Note: the PDK is modified. The flow below ran on IHP SG13G2 with a modified .lib file, in which the cells' delays, pin capacitances and power were randomly rescaled. The results are therefore not those of the original IHP SG13G2. The other PDK files (.lef, .gds, wire RC) are unchanged.

## src/rtl/icache_controller_pkg.sv

```systemverilog
// icache_controller_pkg: address/instruction types and controller state for the I-cache.
package icache_controller_pkg;
    localparam int ADDR_WIDTH = 16;
    localparam int INST_WIDTH = 32;
    typedef logic [ADDR_WIDTH-1:0] InstAddr;
    typedef logic [INST_WIDTH-1:0] Inst;
    typedef enum logic [1:0] {FLUSH, IDLE, FILL} ICacheCtrlState;
endpackage

```

## src/rtl/icache_stats.sv

```systemverilog
// icache_stats: free-running hit and miss counters, wrapping modulo 2^32.
module icache_stats (
    input  logic        i_clock,
    input  logic        i_reset,
    input  logic        hit,
    input  logic        miss,
    output logic [31:0] hits,
    output logic [31:0] misses
);
    always_ff @(posedge i_clock) begin
        if (!i_reset) begin
            hits <= '0;
            misses <= '0;
        end else begin
            hits <= hits + 32'(hit);
            misses <= misses + 32'(miss);
        end
    end
endmodule

```

## src/rtl/icache_controller.sv

```systemverilog
// icache_controller: hit/refill/flush sequencer for the direct-mapped I-cache set.
// Define ICACHE_STATS_EN to build the hit/miss counters behind o_hits/o_misses.
module icache_controller
    import icache_controller_pkg::*;
#(
    parameter int CACHE_BLOCKS = 4,
    parameter int CACHE_ELEMENTS = 128
) (
    input  logic        i_clock,
    input  logic        i_reset,
    input  InstAddr     i_addr,
    input  logic        i_rd,
    input  logic        i_flush,
    output Inst         o_inst,
    output logic        o_valid,
    output logic        o_busy,
    output InstAddr     o_set_addr,
    output logic        o_set_wr,
    output logic        o_set_cl,
    output Inst         o_set_inst,
    input  Inst         i_set_inst,
    input  logic        i_set_hit,
    output InstAddr     o_mem_addr,
    output logic        o_mem_rd,
    input  Inst         i_mem_inst,
    input  logic        i_mem_ack,
    output logic [31:0] o_hits,
    output logic [31:0] o_misses
);
    localparam int BLOCK_WIDTH = $clog2(CACHE_BLOCKS);
    localparam int INDEX_WIDTH = $clog2(CACHE_ELEMENTS);
    localparam int LINE_WIDTH = ADDR_WIDTH - BLOCK_WIDTH;
    localparam logic [INDEX_WIDTH-1:0] LAST_INDEX = INDEX_WIDTH'(CACHE_ELEMENTS - 1);
    localparam logic [BLOCK_WIDTH-1:0] LAST_BLOCK = BLOCK_WIDTH'(CACHE_BLOCKS - 1);

    ICacheCtrlState state, next_state;
    logic [INDEX_WIDTH-1:0] flush_cnt;
    logic [BLOCK_WIDTH-1:0] fill_cnt;
    logic [LINE_WIDTH-1:0] line_base;
    InstAddr mem_addr;
    logic pending, flush_req, miss;

    assign flush_req = i_flush | pending;
    assign miss = i_reset && state == IDLE && !flush_req && i_rd && !i_set_hit;

    always_ff @(posedge i_clock) begin
        if (!i_reset) begin
            state <= FLUSH;
            flush_cnt <= '0;
            fill_cnt <= '0;
            line_base <= '0;
            pending <= 1'b0;
        end else begin
            state <= next_state;
            flush_cnt <= state == FLUSH ? flush_cnt + 1'b1 : '0;
            fill_cnt <= state == FILL ? fill_cnt + BLOCK_WIDTH'(i_mem_ack) : '0;
            // a flush arriving mid-burst is deferred until the line is complete
            pending <= state == FILL && (pending || i_flush);
            if (state == IDLE) line_base <= i_addr[ADDR_WIDTH-1:BLOCK_WIDTH];
        end
    end

    always_comb begin
        next_state = state == FLUSH ? (flush_cnt == LAST_INDEX ? IDLE : FLUSH)
                   : state == IDLE  ? (flush_req ? FLUSH : miss ? FILL : IDLE)
                   : (i_mem_ack && fill_cnt == LAST_BLOCK ? IDLE : FILL);
    end

    always_comb begin
        mem_addr = {line_base, fill_cnt};
        o_mem_addr = mem_addr;
        o_mem_rd = i_reset && state == FILL;
        o_set_wr = o_mem_rd && i_mem_ack;
        o_set_cl = i_reset && state == FLUSH;
        o_set_inst = i_mem_inst;
        o_set_addr = state == FLUSH ? InstAddr'({flush_cnt, {BLOCK_WIDTH{1'b0}}})
                   : state == FILL  ? mem_addr : i_addr;
        o_valid = i_reset && state == IDLE && !flush_req && i_rd && i_set_hit;
        o_inst = i_set_inst;
        o_busy = !i_reset || state != IDLE;
    end

`ifdef ICACHE_STATS_EN
    icache_stats u_stats (
        .i_clock(i_clock),
        .i_reset(i_reset),
        .hit(o_valid),
        .miss(miss),
        .hits(o_hits),
        .misses(o_misses)
    );
`else
    assign o_hits = '0;
    assign o_misses = '0;
`endif
endmodule

```

## config.mk

```make
export PLATFORM = ihp-sg13g2
export DESIGN_NAME = icache_controller
export DESIGN_NICKNAME = d
export VERILOG_FILES = /design/src/rtl/icache_controller_pkg.sv /design/src/rtl/icache_stats.sv /design/src/rtl/icache_controller.sv
export SDC_FILE = /design/constraint.sdc
export NUM_CORES = 1
export LEC_CHECK = 0
export BUFFER_PORTS_ARGS = -buffer_cell sg13g2_buf_2
export CAP_MARGIN = 40
export CORE_UTILIZATION = 40
export DETAILED_ROUTE_END_ITERATION = 16
export LIB_FILES = /design/modified/sg13g2_stdcell_typ_1p20V_25C.lib
export PLACE_DENSITY = 0.95
export SYNTH_ARGS = -nofsm -noshare
export SYNTH_HDL_FRONTEND = slang
export SYNTH_SLANG_ARGS = --single-unit
```

## constraint.sdc

```tcl
create_clock -name i_clock -period 4 [get_ports i_clock]
set_input_delay 0.4 -clock i_clock [delete_from_list [all_inputs] [get_ports i_clock]]
set_output_delay 0.4 -clock i_clock [all_outputs]
set_load 0.01 [all_outputs]
```

## ihp-sg13g2_excerpts/config.mk

```make
# From ihp-sg13g2/config.mk (excerpt)
# The design's config.mk overrides what is set with ?=.
export DONT_USE_CELLS += \
sg13g2_lgcp_1 \
sg13g2_sighold \
sg13g2_slgcp_1 \
sg13g2_dfrbp_2
export IO_PLACER_V ?= Metal2
export IO_PLACER_H ?= Metal3
export CORE_MARGIN ?= 17.5
export PLACE_DENSITY ?= 0.65
export MIN_ROUTING_LAYER    ?= Metal2
export MAX_ROUTING_LAYER    ?= Metal5
```

## ihp-sg13g2_excerpts/tech.lef

```lef
# From ihp-sg13g2/lef/sg13g2_tech.lef (excerpt)
LAYER Metal2
  TYPE ROUTING ;
  DIRECTION VERTICAL ;
  PITCH 0.48 ;
  WIDTH 0.20 ;
END Metal2
LAYER Metal3
  TYPE ROUTING ;
  DIRECTION HORIZONTAL ;
  PITCH 0.42 ;
  WIDTH 0.20 ;
END Metal3
LAYER Metal4
  TYPE ROUTING ;
  DIRECTION VERTICAL ;
  PITCH 0.48 ;
  WIDTH 0.20 ;
END Metal4
LAYER Metal5
  TYPE ROUTING ;
  DIRECTION HORIZONTAL ;
  PITCH 0.42 ;
  WIDTH 0.20 ;
END Metal5
# From ihp-sg13g2/lef/sg13g2_stdcell.lef (excerpt)
SITE CoreSite
  CLASS CORE ;
  SIZE 0.48 BY 3.78 ;
END CoreSite
```

## ihp-sg13g2_excerpts/setRC.tcl

```tcl
# From ihp-sg13g2/setRC.tcl (excerpt)
# kohm/um and pF/um, for estimates until the routed wires are extracted.
set_layer_rc -layer Metal2 -resistance 2.53519E-03 -capacitance 1.69121E-04
set_layer_rc -layer Metal3 -resistance 1.54329E-03 -capacitance 1.82832E-04
set_layer_rc -layer Metal4 -resistance 6.31424E-04 -capacitance 1.66454E-04
set_layer_rc -layer Metal5 -resistance 6.84051E-04 -capacitance 8.57431E-05
set_wire_rc -signal -resistance 2.07259E-03 -capacitance 1.73072E-04
set_wire_rc -clock -resistance 2.48603E-03 -capacitance 1.44812E-04
```

## ihp-sg13g2_excerpts/modified/cells.lib

```liberty
/* Modified .lib (not the original IHP SG13G2 values) */
/* An excerpt, not the whole library; the values are the modified ones that the flow read. Cells:
   for some kinds of gate, the type with the most instances after synthesis of the first run. It
   also covers part of the worst setup path after synthesis of the first run. Some of that path's
   arcs have their delay table, with only the index points near the path's slews and loads. Further
   tables are examples, with their first few index points only. Other cells, attributes and tables
   are omitted. */
/* /design/modified/sg13g2_stdcell_typ_1p20V_25C.lib (modified) */
library (sg13g2_stdcell_typ_1p20V_25C) {
  delay_model : table_lookup;
  capacitive_load_unit (1,pf);
  leakage_power_unit : "1pW";
  time_unit : "1ns";
  voltage_unit : "1V";
  input_threshold_pct_fall : 50;
  input_threshold_pct_rise : 50;
  nom_voltage : 1.2;
  output_threshold_pct_fall : 50;
  output_threshold_pct_rise : 50;
  slew_lower_threshold_pct_fall : 20;
  slew_lower_threshold_pct_rise : 20;
  slew_upper_threshold_pct_fall : 80;
  slew_upper_threshold_pct_rise : 80;
  power_lut_template (POWER_7x7ds1) {
    variable_1 : input_transition_time;
    variable_2 : total_output_net_capacitance;
  }
  lu_table_template (TIMING_DELAY_7x7ds1) {
    variable_1 : input_net_transition;
    variable_2 : total_output_net_capacitance;
  }
  power_lut_template (passive_POWER_7x1ds1) {
    variable_1 : input_transition_time;
  }
  cell (sg13g2_a21oi_1) {
    area : 9.072;
    cell_leakage_power : 58.3833;
    pin (Y) {
      direction : "output";
      function : "!((A1*A2)+B1)";
      timing () {
        related_pin : "A1";
        timing_sense : negative_unate;
        timing_type : combinational;
        cell_rise (TIMING_DELAY_7x7ds1) {
          index_1 ("0.0186, 0.0966");
          index_2 ("0.001, 0.0234, 0.039");
          values ( \
            "0.0623906, 0.237675, 0.357419", \
            "0.0966216, 0.280845, 0.401153" \
          );
        }
      }
    }
    pin (A1) {
      direction : "input";
      capacitance : 0.0036167;
    }
    pin (A2) {
      direction : "input";
      capacitance : 0.00365939;
    }
    pin (B1) {
      direction : "input";
      capacitance : 0.00345395;
    }
  }
  cell (sg13g2_and3_2) {
    area : 12.7008;
    cell_leakage_power : 139.019;
    pin (X) {
      direction : "output";
      function : "(A*B*C)";
      timing () {
        related_pin : "A";
        timing_sense : positive_unate;
        timing_type : combinational;
        cell_rise (TIMING_DELAY_7x7ds1) {
          index_1 ("0.0186, 0.0966");
          index_2 ("0.001, 0.0468, 0.078");
          values ( \
            "0.173691, 0.31099, 0.381939", \
            "0.227363, 0.365696, 0.43613" \
          );
        }
      }
    }
    pin (A) {
      direction : "input";
      capacitance : 0.00217129;
    }
    pin (B) {
      direction : "input";
      capacitance : 0.00214537;
    }
    pin (C) {
      direction : "input";
      capacitance : 0.00214866;
    }
  }
  cell (sg13g2_buf_1) {
    area : 7.2576;
    cell_leakage_power : 61.7775;
    pin (X) {
      direction : "output";
      function : "A";
      timing () {
        related_pin : "A";
        timing_sense : positive_unate;
        timing_type : combinational;
        cell_rise (TIMING_DELAY_7x7ds1) {
          index_1 ("0.0966, 0.174, 0.3294");
          index_2 ("0.001, 0.0234, 0.039");
          values ( \
            "0.0862933, 0.155197, 0.20059", \
            "0.10794, 0.17761, 0.222917", \
            "0.138224, 0.210812, 0.256033" \
          );
        }
      }
      internal_power () {
        related_pin : "A";
        rise_power (POWER_7x7ds1) {
          index_1 ("0.0186, 0.0966, 0.174");
          index_2 ("0.001, 0.0234");
          values ( \
            "0.0029715, 0.0031847", \
            "0.00283039, 0.00300514", \
            "0.00285014, 0.00297834" \
          );
        }
      }
    }
    pin (A) {
      direction : "input";
      capacitance : 0.00269343;
    }
  }
  cell (sg13g2_dfrbpq_1) {
    area : 48.9888;
    cell_leakage_power : 188.891;
    pin (Q) {
      direction : "output";
      function : "IQ";
      timing () {
        related_pin : "CLK";
        timing_sense : non_unate;
        timing_type : rising_edge;
        cell_rise (TIMING_DELAY_7x7ds1) {
          index_1 ("0.0186, 0.0966");
          index_2 ("0.001, 0.0234");
          values ( \
            "0.198516, 0.281376", \
            "0.246231, 0.329822" \
          );
        }
      }
    }
    pin (CLK) {
      direction : "input";
      capacitance : 0.00246502;
      internal_power () {
        rise_power (passive_POWER_7x1ds1) {
          index_1 ("0.0186, 0.0966, 0.174");
          values ( \
            "0.00729089, 0.00703593, 0.00705335" \
          );
        }
      }
    }
    pin (D) {
      direction : "input";
      capacitance : 0.00126346;
    }
    pin (RESET_B) {
      direction : "input";
      capacitance : 0.00452713;
    }
    ff (IQ,IQN) {
      clear : "RESET_B'";
      clocked_on : "CLK";
      next_state : "D";
    }
  }
  cell (sg13g2_inv_1) {
    area : 5.4432;
    cell_leakage_power : 46.6224;
    pin (Y) {
      direction : "output";
      function : "!(A)";
      timing () {
        related_pin : "A";
        timing_sense : negative_unate;
        timing_type : combinational;
        cell_rise (TIMING_DELAY_7x7ds1) {
          index_1 ("0.0186, 0.0966");
          index_2 ("0.001, 0.0234");
          values ( \
            "0.0376334, 0.155361", \
            "0.0728951, 0.233104" \
          );
        }
      }
    }
    pin (A) {
      direction : "input";
      capacitance : 0.00321154;
    }
  }
  cell (sg13g2_nand2_1) {
    area : 7.2576;
    cell_leakage_power : 44.6851;
    pin (Y) {
      direction : "output";
      function : "!(A*B)";
      timing () {
        related_pin : "B";
        timing_sense : negative_unate;
        timing_type : combinational;
        cell_fall (TIMING_DELAY_7x7ds1) {
          index_1 ("0.0966, 0.174");
          index_2 ("0.001, 0.0234");
          values ( \
            "0.113419, 0.313614", \
            "0.140545, 0.373082" \
          );
        }
      }
      internal_power () {
        related_pin : "B";
        rise_power (POWER_7x7ds1) {
          index_1 ("0.0186, 0.0966, 0.174");
          index_2 ("0.001, 0.0234, 0.039");
          values ( \
            "0.00122762, 0.00132047, 0.00130493", \
            "0.00113161, 0.0012348, 0.00123807", \
            "0.00120483, 0.00119599, 0.00121934" \
          );
        }
      }
    }
    pin (A) {
      direction : "input";
      capacitance : 0.00259734;
    }
    pin (B) {
      direction : "input";
      capacitance : 0.00268031;
    }
  }
  cell (sg13g2_nor2_1) {
    area : 7.2576;
    cell_leakage_power : 63.0219;
    pin (Y) {
      direction : "output";
      function : "!(A+B)";
      timing () {
        related_pin : "A";
        timing_sense : negative_unate;
        timing_type : combinational;
        cell_rise (TIMING_DELAY_7x7ds1) {
          index_1 ("0.0186, 0.0966, 0.174, 0.3294");
          index_2 ("0.001, 0.0234, 0.039");
          values ( \
            "0.0771841, 0.318167, 0.483361", \
            "0.120724, 0.375434, 0.541183", \
            "0.144381, 0.425401, 0.593264", \
            "0.173337, 0.513294, 0.692964" \
          );
        }
      }
    }
    pin (A) {
      direction : "input";
      capacitance : 0.00255417;
    }
    pin (B) {
      direction : "input";
      capacitance : 0.00245201;
    }
  }
  cell (sg13g2_nor2b_2) {
    area : 12.7008;
    pin (Y) {
      direction : "output";
      function : "!(A+!B_N)";
      timing () {
        related_pin : "B_N";
        timing_sense : positive_unate;
        timing_type : combinational;
        cell_rise (TIMING_DELAY_7x7ds1) {
          index_1 ("0.0186, 0.0966, 0.174");
          index_2 ("0.001, 0.0468");
          values ( \
            "0.144545, 0.393727", \
            "0.214515, 0.463914", \
            "0.260967, 0.511825" \
          );
        }
      }
    }
    pin (A) {
      direction : "input";
      capacitance : 0.00476419;
    }
    pin (B_N) {
      direction : "input";
      capacitance : 0.00225159;
    }
  }
  cell (sg13g2_o21ai_1) {
    area : 9.072;
    cell_leakage_power : 46.8568;
    pin (Y) {
      direction : "output";
      function : "!((A1+A2)*B1)";
      timing () {
        related_pin : "A1";
        timing_sense : negative_unate;
        timing_type : combinational;
        cell_rise (TIMING_DELAY_7x7ds1) {
          index_1 ("0.0186, 0.0966");
          index_2 ("0.001, 0.0234, 0.039");
          values ( \
            "0.0989254, 0.330968, 0.489856", \
            "0.141115, 0.378927, 0.538235" \
          );
        }
      }
    }
    pin (A1) {
      direction : "input";
      capacitance : 0.00293325;
    }
    pin (A2) {
      direction : "input";
      capacitance : 0.00290632;
    }
    pin (B1) {
      direction : "input";
      capacitance : 0.00279238;
    }
  }
  cell (sg13g2_or2_1) {
    area : 9.072;
    cell_leakage_power : 73.5328;
    pin (X) {
      direction : "output";
      function : "(A+B)";
      timing () {
        related_pin : "A";
        timing_sense : positive_unate;
        timing_type : combinational;
        cell_rise (TIMING_DELAY_7x7ds1) {
          index_1 ("0.0186, 0.0966");
          index_2 ("0.001, 0.0234");
          values ( \
            "0.0935687, 0.203086", \
            "0.15526, 0.265646" \
          );
        }
      }
    }
    pin (A) {
      direction : "input";
      capacitance : 0.00269094;
    }
    pin (B) {
      direction : "input";
      capacitance : 0.00250386;
    }
  }
  cell (sg13g2_tiehi) {
    area : 7.2576;
    cell_leakage_power : 43.5496;
    pin (L_HI) {
      direction : "output";
      function : "1";
    }
  }
  cell (sg13g2_xnor2_1) {
    area : 14.5152;
    cell_leakage_power : 136.337;
    pin (Y) {
      direction : "output";
      function : "!(A^B)";
      timing () {
        related_pin : "A";
        timing_sense : non_unate;
        timing_type : combinational;
        cell_rise (TIMING_DELAY_7x7ds1) {
          index_1 ("0.0186, 0.0966");
          index_2 ("0.001, 0.0234, 0.039");
          values ( \
            "0.056028, 0.192007, 0.284637", \
            "0.0843959, 0.22514, 0.318145" \
          );
        }
      }
    }
    pin (A) {
      direction : "input";
      capacitance : 0.00618397;
    }
    pin (B) {
      direction : "input";
      capacitance : 0.00559714;
    }
  }
}
```

Results with the modified .lib:
# After elaboration in Yosys (flattened, before gate mapping)
# Cells that the tools add are included.
[totals]
input_bits = 86
word_cells = 39
reg_bits = 26
out_inout_bits = 165
mem_bits_rw = 0
latch_bits = 0
mem_bits_ro = 0
memories = 0
[classes]
n_addsub = 2
div_mod_pow = 0
bitwise = 1
reduce_logical = 18
n_mux = 8
order_cmp = 0
n_eq_ne = 5
mul = 0
n_shift = 0
[op_table]
columns = ["op", "count"]
rows = [
  ["$mux 16", 2],
  ["$logic_and 1x1->1", 10],
  ["$mux 2", 5],
  ["$add 7x1->7 const B", 1],
  ["$eq 7x7->1 const B", 1],
  ["$eq 2x2->1 const B", 2],
  ["$reduce_and 2->1", 2],
  ["$logic_not 1->1", 3],
  ["$add 2x1->2", 1],
  ["$eq 2x1->1 const B", 1],
  ["$logic_not 2->1", 1],
  ["$logic_or 1x1->1", 2],
  ["$ne 2x1->1 const B", 1],
  ["$mux 1", 1],
  ["$or 1x1->1", 1],
]

# Longest topological paths before layout
# Gate-level depths: netlist of the first run.
[depth]
depth_word = 9
ltp_mapped = 5
depth_no_buf = 4

# Worst setup path after synthesis of the first run
# OpenSTA, ideal clock, no wires.
[synth_path]
kind = "register -> output"
from = "register state[0]"
to = "output port o_valid"
required_time_ps = 3600
slack_ps = 2435
stages_incl_launch_ff = 5
path_buffers = 1
t_arrival_ps = 1165
cell_sequence = "dfrbpq_1 -> nor2b_2 -> buf_1 -> nand2_1 -> nor2_1"
[synth_between]
elab_chain_cells = 5
[synth_lines]
columns = ["item", "line", "rtl"]
rows = [
  ["start: declaration", "icache_controller.sv:36", "ICacheCtrlState state, next_state;"],
  ["start signal: assignment", "icache_controller.sv:54", "state <= next_state;"],
  ["$eq 2x1->1", "icache_controller.sv:78", "o_valid = i_reset && state == IDLE && !flush_req && i_rd && i_set_hit;"],
  ["$logic_and 1x1->1 (4 in a row)", "icache_controller.sv:78", ""],
  ["end: declaration", "icache_controller.sv:15", "output logic o_valid,"],
]
# No other way between the ends.

# Worst setup path in the final report of the first run
[layout_path]
from = "register state[1]"
to = "output port o_set_addr[4]"
[layout_between]
elab_chain_cells = 3
elab_cells_between_ends = 4
cone_classes = "1 x eq/ne; 2 x mux; 1 x reduce/logical"
[layout_lines]
columns = ["item", "line", "rtl"]
rows = [
  ["$eq 2x2->1", "icache_controller.sv:77", ": state == FILL ? mem_addr : i_addr;"],
  ["$mux 16", "icache_controller.sv:77", ""],
  ["$mux 16 (*)", "icache_controller.sv:76", "o_set_addr = state == FLUSH ? InstAddr'({flush_cnt, {BLOCK_WIDTH{1'b0}}})"],
  ["end: declaration", "icache_controller.sv:17", "output InstAddr o_set_addr,"],
]
# Every way passes the cells marked *; elsewhere a longest branch is shown, timed or not.

# The excerpt's cells in the synthesized netlist of the first run
[synth_cells_by_type]
columns = ["lib_cell", "count", "area_um2"]
rows = [
  ["buf_1", 138, 1001.5],
  ["nand2_1", 41, 297.6],
  ["dfrbpq_1", 26, 1273.7],
  ["a21oi_1", 22, 199.6],
  ["o21ai_1", 15, 136.1],
  ["nor2_1", 13, 94.3],
  ["inv_1", 6, 32.7],
  ["xnor2_1", 4, 58.1],
  ["or2_1", 2, 18.1],
  ["and3_2", 1, 12.7],
  ["nor2b_2", 1, 12.7],
  ["tiehi", 1, 7.3],
  ["other types (11)", 39, 391.8],
  ["all cells", 309, 3536.2],
]

# Cell delays on the worst setup path before layout of the first run
# OpenSTA, ideal clock, no wires.
[synth_path_start]
kind = "register -> output"
launch_clk_at_ns = 0.0000
[synth_path_arcs]
columns = ["lib_cell", "arc", "edges", "in_slew_ns", "output_load_pF", "cell_delay_ns", "t_out_ns"]
rows = [
  ["dfrbpq_1", "CLK to Q", "rise to rise", 0.0000, 0.0185, 0.2518, 0.2518],
  ["nor2b_2", "B_N to Y", "rise to rise", 0.1072, 0.0110, 0.2752, 0.5270],
  ["buf_1", "A to X", "rise to rise", 0.1387, 0.0220, 0.1630, 0.6900],
  ["nand2_1", "B to Y", "rise to fall", 0.1030, 0.0126, 0.2205, 0.9105],
  ["nor2_1", "A to Y", "fall to rise", 0.1686, 0.0100, 0.2549, 1.1654],
]
[synth_capture]
t_arrival_ns = 1.1654
required_time_ns = 3.6000
slack_ns = 2.4346

Results with the modified .lib:
==> results of run 1 <==
==> power groups by stage <==
| stage | clock, W | sequential (W) | combinational (W) |
|---|---|---|---|
| after floorplan | 0 | 0.000238 | 0.0000450 |
| after global placement | 0 | 0.000238 | 0.0000294 |
| after detailed placement | 0 | 0.000238 | 0.0000300 |
| after CTS | 0.0000837 | 0.000235 | 0.0000301 |
| after global routing | 0.0000941 | 0.000235 | 0.0000384 |
| final | 0.0000815 | 0.000235 | 0.0000342 |
==> metal layers <==
metal	global-route usage, %	vias up	routed length (um)
Metal1	-	837	-
Metal4	0.402	0	185
Metal2	16.9	695	4950
Metal3	7.11	58	2600
Metal5	0	-	0
==> stage by stage <==
| step | setup slack, ns | cell area (um2) | total power (W) |
|---|---|---|---|
| 5_1_grt | 1.81 | 3900 | 0.000367 |
| 2_1_floorplan | 2.43 | 4170 | 0.000283 |
| 3_5_place_dp | 2.24 | 3810 | 0.000268 |
| 6_report | 2.00 | 3900 | 0.000351 |
| 3_3_place_gp | 2.33 | 3810 | 0.000267 |
| 4_1_cts | 2.01 | 3900 | 0.000349 |
==> worst register-to-register path, stage by stage (launching register included) <==
cell	delay, ns
dfrbpq_1	0.27
buf_1	0.17
nor2b_2	0.28
buf_1	0.23
buf_1	0.17
buf_1	0.17
nand2b_1	0.20
a21oi_1	0.11
==> kinds of logic after synthesis <==
| family | synth area share (%) |
|---|---|
| AO/OA/AOI/OAI | 10.1 |
| XOR/XNOR | 3.28 |
| buffers and inverters | 29.5 |
| flip-flops | 36.0 |
| other | 0.410 |
| AND/OR/NAND/NOR | 20.7 |
==> worst max path at each step <==
stage | start | end | depth (start not counted)
2_1_floorplan | state[0]$_SDFF_PN0_ | o_valid | 4
3_3_place_gp | state[1]$_SDFF_PP0_ | o_set_addr[6] | 7
3_5_place_dp | state[1]$_SDFF_PP0_ | o_set_addr[4] | 7
4_1_cts | state[1]$_SDFF_PP0_ | o_set_addr[4] | 7
5_1_grt | state[1]$_SDFF_PP0_ | o_set_addr[9] | 6
6_report | state[1]$_SDFF_PP0_ | o_set_addr[4] | 7
==> cells in the mapped netlist, drive strengths merged <==
master,instances,area (um2)
o21ai,15,136
tiehi,1,7.26
nand3,3,27.2
xnor2,4,58.1
nand2,41,298
dfrbpq,26,1270
nor2b,8,76.2
nand4,3,32.7
nor2,13,94.3
nor3,1,16.3
a22oi,2,21.7
or3,1,12.7
inv,7,39.9
and2,1,9.07
and3,1,12.7
xor2,4,58.1
or2,2,18.1
buf,138,1000
nand2b,15,136
a21oi,22,200
tielo,1,7.26
==> layout make-up <==
class	instances	share of cell area [%]
flip-flops and latches	26	32.7
multi-input cells	136	31.0
repair buffers	73	16.3
tie cells	90	16.8
clock buffers	7	2.24
inverters	7	1.02
==> flip-flops by register name, indices dropped and copies added (netlist names) <==
name       count
fill_cnt       2
flush_cnt      7
line_base     14
pending        1
state          2
==> impl_metrics.toml, run 1 <==
[drt]
vias = 1590
routedWlPerCell_um = 22.8
ant_nets = 0
drc_errors = 0
wirelength_um = 7740
first_iter_violations = 119
dr.pass1.iters = 4
avgViaCountPerCell = 4.69

[clock_network]
clock_latency_ns = 0.21
ctsHoldBuffers = 0
htreeDepth = 2
clkSlewWorstSetupHoldPaths_ns = 0.05
cts_resized = 0
cts_tree = "built"
clkSinkCount = 26
cts_buffers = 5
clk_path_buf_depth = 2
cts_root_buf = "buf_4"
cts_setup_buffers = 0

[logic_synthesis]
netlist-cell-type-count = 23
synth_area_um2 = 3540
avgSynthCellArea_um2 = 11.4
ys_warn_count = 1
synth-seq-cells = 26
syn_inst = 309
ys_seq_area_share_pct = 36.0

[worst_setup_path]
crit_arrival_ns = 1.60
worstPathRequired_ns = 3.60
cp_slowest_stage_delay_ns = 0.28
cp_num_buf_inv = 4
worst_setup_path_end_kind = "primary output"
reg2regPathDepth = 7
critPathSlowestCell = "dfrbpq_1"
startpoint_type = "register"
crit_top_cell = "buf_1"
crit_fanout = 8
crit-reg2reg-capture = "line_base[5]$_SDFFE_PN0P_"
r2r-start = "state[1]$_SDFF_PP0_"
rrSetupSlack_ns = 2.25
path_cells = "buf_1 > buf_1 > buf_1 > nor2b_1 > a21oi_1 > o21ai_1 > buf_2"
crit_type = "reg -> out"
cp_top_family = "buffers and inverters"

[placement]
dp_hpwl_um = 6680
gp_congestion = 0.516
port_buffers = 58
dp_cells = 332

[timing]
worst_pin_slew_ns = 0.345
finClkSkew_ns = 0.00646
period_minus_slack_ns = 2.00
hold_violations = 0
setup_viol = 0
clock.fmax_mhz = 499
fin_crit_sh_pct = 50.1
drv_fanout = 0
hold_ws_ns = 0.443
relSlewSlack_pct = 86.2
slew_violations = 0
tns_ns = 0
rsz0062_at_grt = "no"

[worst_hold_path]
hold_end = "fill_cnt[0]$_SDFF_PN0_"
hold_path.class = "in -> reg"
hp-start = "i_mem_ack"
whs_path_depth = 3

[cells_and_area]
multi_input_area_um2 = 1210
final_cells = 339
utilization_pct = 45.9
n_fill_cell = 525
seq_area_um2 = 1270
layout-drive-gt1-share_pct = 19.8
syn2layout_area_growth_pct = 10.2
mostFrequentLayoutCell = "tielo"
n_antenna_cell = 0
final_cell_mix = "tielo, buf_2, nand2_1"
final_nets = 425

[grt]
antenna_found_initial = 0
grt_max_degree = 9
grt_pass1_wl_um = 10600
grt_remaining_overflow = 0
track_usage_pct = 5.80
grt_pass1_vias = 1524

[power]
p_int_w = 0.000266
seq_power_share_pct = 67.0
clkPwrFrac_pct = 23.2
swShare_pct = 24.0
p_sw_w = 0.0000843
p_per_area_nw_per_um2 = 90.0
combPwrFrac_pct = 9.7
p_leak_nw = 216
ir_drop_v = 0.000657

[floorplanning]
die_h_um = 129
io-pin-count = 251
core_um2 = 8490
dieArea_um2 = 16600
rows = 24
start_util_pct = 41.6
taps = 0
die_w_um = 129

[flow_run]
max_cap_viol_count = 0

[status]
status = "complete, no violations"
No activity file was read; power rests on OpenSTA's default activity.
==> run 2, diff against run 1 <==
--- a/config.mk
+++ b/config.mk
@@ -7,10 +7,10 @@
 export LEC_CHECK = 0
 export BUFFER_PORTS_ARGS = -buffer_cell sg13g2_buf_2
 export CAP_MARGIN = 40
-export CORE_UTILIZATION = 40
+export CORE_UTILIZATION = 37
 export DETAILED_ROUTE_END_ITERATION = 16
 export LIB_FILES = /design/modified/sg13g2_stdcell_typ_1p20V_25C.lib
-export PLACE_DENSITY = 0.95
+export PLACE_DENSITY = 0.94
 export SYNTH_ARGS = -nofsm -noshare
 export SYNTH_HDL_FRONTEND = slang
 export SYNTH_SLANG_ARGS = --single-unit
==> constraint.sdc (replaced) <==
create_clock -name i_clock -period 2.1 [get_ports i_clock]
set_input_delay 0.21 -clock i_clock [delete_from_list [all_inputs] [get_ports i_clock]]
set_output_delay 0.21 -clock i_clock [all_outputs]
set_load 0.01 [all_outputs]
Results with the modified .lib:
==> impl_metrics.toml, run 2 (synthesis gave the netlist of run 1 again) <==
[status]
status = "complete, no violations"

[timing]
tns_ns = 0
hold_violations = 0
clock.fmax_mhz = 565
rsz0062_at_grt = "no"
slew_violations = 0
period_minus_slack_ns = 1.77
finClkSkew_ns = 0.00376
drv_fanout = 0
fin_crit_sh_pct = 84.3
setup_viol = 0
relSlewSlack_pct = 86.0
timing.final.ws_setup_ns = 0.329
worst_pin_slew_ns = 0.350

[floorplanning]
taps = 0
dieArea_um2 = 17600
die_w_um = 133
io-pin-count = 251
die_h_um = 133
rows = 25
start_util_pct = 38.4
core_um2 = 9210

[power]
p_total_w = 0.000658
ir_drop_v = 0.00275
p_leak_nw = 245
p_per_area_nw_per_um2 = 169

[worst_setup_path]
startpoint_type = "register"
crit_fanout = 8
worst_setup_path_end_kind = "primary output"
worstPathRequired_ns = 1.89
crit_arrival_ns = 1.56
crit_type = "reg -> out"

[drt]
first_iter_violations = 89
routedWlPerCell_um = 23.1
ant_nets = 0
wirelength_um = 7800
drc_errors = 0
dr.pass1.iters = 4
avgViaCountPerCell = 4.68
vias = 1581

[clock_network]
clkSinkCount = 26
cts_buffers = 5
clkSlewWorstSetupHoldPaths_ns = 0.05
cts_root_buf = "buf_4"
cts_setup_buffers = 0
clock_latency_ns = 0.20
ctsHoldBuffers = 0
cts_resized = 0
cts_tree = "built"
clk_path_buf_depth = 2
htreeDepth = 2

[cells_and_area]
regMostFlops = "line_base"
layout-drive-gt1-share_pct = 19.8
final_cell_mix = "tielo, buf_2, nand2_1"
largest_reg_flops = 14
n_fill_cell = 599
final_nets = 424
final_cells = 338
final_area_um2 = 3890
mostFrequentLayoutCell = "tielo"
reg.largest.list = "line_base (14), flush_cnt (7)"
n_antenna_cell = 0
syn2layout_area_growth_pct = 9.95

[grt]
use_metal3_pct = 7.83
antenna_found_initial = 0
grt_use_metal4_pct = 0.187
grt_max_degree = 9
grt_pass1_wl_um = 11400
grt_remaining_overflow = 0
track_usage_pct = 5.83
busiest_layer = "Metal2"
grt_pass1_vias = 1591
use_metal2_pct = 16.4

[worst_hold_path]
hold_path.class = "in -> reg"

[flow_run]
max_cap_viol_count = 0

[placement]
gp_congestion = 0.491
port_buffers = 58
dp_cells = 331
dpl_cell_area_um2 = 3800
dp_hpwl_um = 6860
place_ws_ns = 0.474
-- run 2: changes by cell type in the layout (fill, tap and decap cells not counted) --
cell   previous run  this run
buf_1            17        16
-- run 2: stage by stage --
| stage | hold WS, ns | util (%) |
|---|---|---|
| 3_5_place_dp | 0.420 | 41.3 |
| 6_report | 0.249 | 42.2 |
| 3_3_place_gp | 0.413 | 41.3 |
| 5_1_grt | 0.260 | 42.2 |
| 2_1_floorplan | 0.357 | - |
| 4_1_cts | 0.245 | 42.2 |
-- run 2: critical path: stages, from the launching register on --
cell	delay [ns]
dfrbpq_1	0.30
buf_1	0.21
buf_1	0.18
buf_1	0.20
nor2b_1	0.13
a21oi_1	0.12
o21ai_1	0.11
buf_2	0.11
-- run 2: cell type report --
| class | instances | area [um2] | area share [%] |
|---|---|---|---|
| repair buffers | 72 | 628 | 16.1 |
| flip-flops and latches | 26 | 1270 | 32.8 |
| inverters | 7 | 39.9 | 1.03 |
| clock buffers | 7 | 87.1 | 2.24 |
| tie cells | 90 | 653 | 16.8 |
| multi-input cells | 136 | 1210 | 31.0 |
-- run 2: path summary, 6_finish.rpt --
check	from	endpoint	slack, ns	cells after the start
setup / recovery	state[1]$_SDFF_PP0_	o_set_addr[4]	0.33	7
hold / removal	i_mem_ack	fill_cnt[0]$_SDFF_PN0_	0.25	3
setup reg to reg	state[0]$_SDFF_PN0_	line_base[0]$_SDFFE_PN0P_	0.44	6
hold reg to reg	flush_cnt[1]$_SDFF_PN0_	flush_cnt[1]$_SDFF_PN0_	0.44	2
-- run 2: power breakdown --
part,internal [W],switching [W]
clock,0.0000512,0.0000953
combinational,0.0000117,0.0000525
sequential,0.000444,0.00000317
-- run 2: per-layer routing --
metal / wire length (um) / vias to the layer above
Metal1: - / 833
Metal2: 4700 / 703
Metal3: 2940 / 45
Metal4: 158 / 0
Metal5: 0 / -
==> run 3, diff against run 2 <==
--- a/config.mk
+++ b/config.mk
@@ -7,10 +7,10 @@
 export LEC_CHECK = 0
 export BUFFER_PORTS_ARGS = -buffer_cell sg13g2_buf_2
 export CAP_MARGIN = 40
-export CORE_UTILIZATION = 37
+export CORE_UTILIZATION = 33
 export DETAILED_ROUTE_END_ITERATION = 16
 export LIB_FILES = /design/modified/sg13g2_stdcell_typ_1p20V_25C.lib
-export PLACE_DENSITY = 0.94
+export PLACE_DENSITY = 0.89
 export SYNTH_ARGS = -nofsm -noshare
 export SYNTH_HDL_FRONTEND = slang
 export SYNTH_SLANG_ARGS = --single-unit
==> constraint.sdc (replaced) <==
create_clock -name i_clock -period 1.5 [get_ports i_clock]
set_input_delay 0.15 -clock i_clock [delete_from_list [all_inputs] [get_ports i_clock]]
set_output_delay 0.15 -clock i_clock [all_outputs]
set_load 0.01 [all_outputs]
Results with the modified .lib:
==> impl_metrics.toml, run 3 (synthesis gave the netlist of run 1 again) <==
[status]
status = "complete, no violations"

[floorplanning]
dieArea_um2 = 19200
rows = 27
taps = 0
die_h_um = 139
core_um2 = 10500
die_w_um = 139
io-pin-count = 251
start_util_pct = 33.6

[grt]
grt_remaining_overflow = 0
grt_max_degree = 9
track_usage_pct = 5.36
antenna_found_initial = 0
grt_pass1_wl_um = 11400
grt_pass1_vias = 1610

[cells_and_area]
multi_input_area_um2 = 1230
mostFrequentLayoutCell = "buf_2"
syn2layout_area_growth_pct = 13.8
utilization_pct = 38.2
layout-drive-gt1-share_pct = 25.4
seq_area_um2 = 1280
n_fill_cell = 708
final_cells = 347
largest_reg_flops = 14
n_antenna_cell = 0
final_cell_mix = "buf_2, tielo, nand2_1"
final_nets = 433
regMostFlops = "line_base"
reg.largest.list = "line_base (14), flush_cnt (7)"

[drt]
drc_errors = 0
avgViaCountPerCell = 4.57
routedWlPerCell_um = 22.7
first_iter_violations = 86
wirelength_um = 7890
ant_nets = 0
vias = 1586
dr.pass1.iters = 4

[timing]
period_minus_slack_ns = 1.40
slew_violations = 0
worst_pin_slew_ns = 0.262
hold_ws_ns = 0.185
rsz0062_at_grt = "no"
finClkSkew_ns = 0.00169
fin_crit_sh_pct = 93.7
setup_viol = 0
tns_ns = 0
relSlewSlack_pct = 89.5
hold_violations = 0
clock.fmax_mhz = 712
drv_fanout = 0

[flow_run]
max_cap_viol_count = 0

[worst_setup_path]
crit_fanout = 8
r2r-start = "state[0]$_SDFF_PN0_"
worst_setup_path_end_kind = "primary output"
cp_top_family = "buffers and inverters"
rrSetupSlack_ns = 0.14
reg2regPathDepth = 6
startpoint_type = "register"
crit_arrival_ns = 1.25
cp_slowest_stage_delay_ns = 0.28
crit_type = "reg -> out"
crit_top_cell = "buf_2"
critPathSlowestCell = "dfrbpq_2"
cp_num_buf_inv = 3
path_cells = "buf_2 > buf_2 > nor2b_1 > a21oi_1 > o21ai_1 > buf_2"
worstPathRequired_ns = 1.35
crit-reg2reg-capture = "line_base[13]$_SDFFE_PN0P_"

[power]
p_sw_w = 0.000229
ir_drop_v = 0.00318
p_total_w = 0.000940
p_leak_nw = 302
combPwrFrac_pct = 10.1
swShare_pct = 24.3
clkPwrFrac_pct = 23.6
p_int_w = 0.000711
seq_power_share_pct = 66.4
p_per_area_nw_per_um2 = 234

[placement]
dp_hpwl_um = 6650
dp_cells = 335
gp_congestion = 0.549
port_buffers = 58

[worst_hold_path]
whs_path_depth = 3
hp-start = "i_mem_ack"
hold_end = "fill_cnt[0]$_SDFF_PN0_"
hold_path.class = "in -> reg"

[clock_network]
clk_path_buf_depth = 2
clkSlewWorstSetupHoldPaths_ns = 0.05
cts_root_buf = "buf_4"
htreeDepth = 2
clkSinkCount = 26
cts_buffers = 5
cts_tree = "built"
clock_latency_ns = 0.21
-- run 3: worst max-delay path by stage --
stage / startpoint / to / depth (start not counted)
2_1_floorplan: flush_cnt[0]$_SDFF_PN0_ / state[0]$_SDFF_PN0_ / 4
3_3_place_gp: flush_cnt[2]$_SDFF_PN0_ / state[0]$_SDFF_PN0_ / 4
3_5_place_dp: flush_cnt[2]$_SDFF_PN0_ / state[0]$_SDFF_PN0_ / 4
4_1_cts: state[1]$_SDFF_PP0_ / o_set_cl / 5
5_1_grt: state[1]$_SDFF_PP0_ / o_set_wr / 5
6_report: state[1]$_SDFF_PP0_ / o_set_addr[7] / 6
-- run 3: worst min-delay path: cells and delay by family --
family                 cells  cell delay, ns
buffers and inverters      1            0.07
AND/OR/NAND/NOR            1            0.05
XOR/XNOR                   1            0.08
-- run 3: per-stage QoR --
step | setup WS, ns | instance area [um2]
2_1_floorplan | 0.127 | 4170
3_3_place_gp | 0.0917 | 3850
3_5_place_dp | 0.0161 | 3850
4_1_cts | 0.00280 | 3970
5_1_grt | 0.00484 | 4020
6_report | 0.0952 | 4020
-- run 3: power by group through the flow --
stage               Sequential [W]  Clock, W  Combinational [W]
floorplan                 0.000633         0           0.000120
global placement          0.000632         0          0.0000826
detailed placement        0.000633         0          0.0000845
CTS                       0.000623  0.000234          0.0000849
global route              0.000623  0.000259           0.000110
finish                    0.000624  0.000222          0.0000947
-- run 3: area by class of cell --
class	count	share of cell area, %
flip-flops and latches	26	31.7
multi-input cells	136	30.6
repair buffers	81	18.3
tie cells	90	16.2
clock buffers	7	2.16
inverters	7	0.992
-- run 3: layer usage --
metal | vias to the layer above | routed length, um | global-route usage, %
Metal4 | 0 | 112 | 0.194
Metal1 | 848 | - | -
Metal2 | 696 | 4720 | 14.6
Metal3 | 42 | 3050 | 7.56
Metal5 | - | 0 | 0
-- run 3: repair_timing --
action | in CTS | in global routing
endpoints found under the setup margin | 10 | 23
endpoints found under the hold margin | 0 | 0
setup buffers | 3 | 2
hold buffers | 0 | 0
gates resized for setup | 5 | 15
pin swaps | 2 | 1
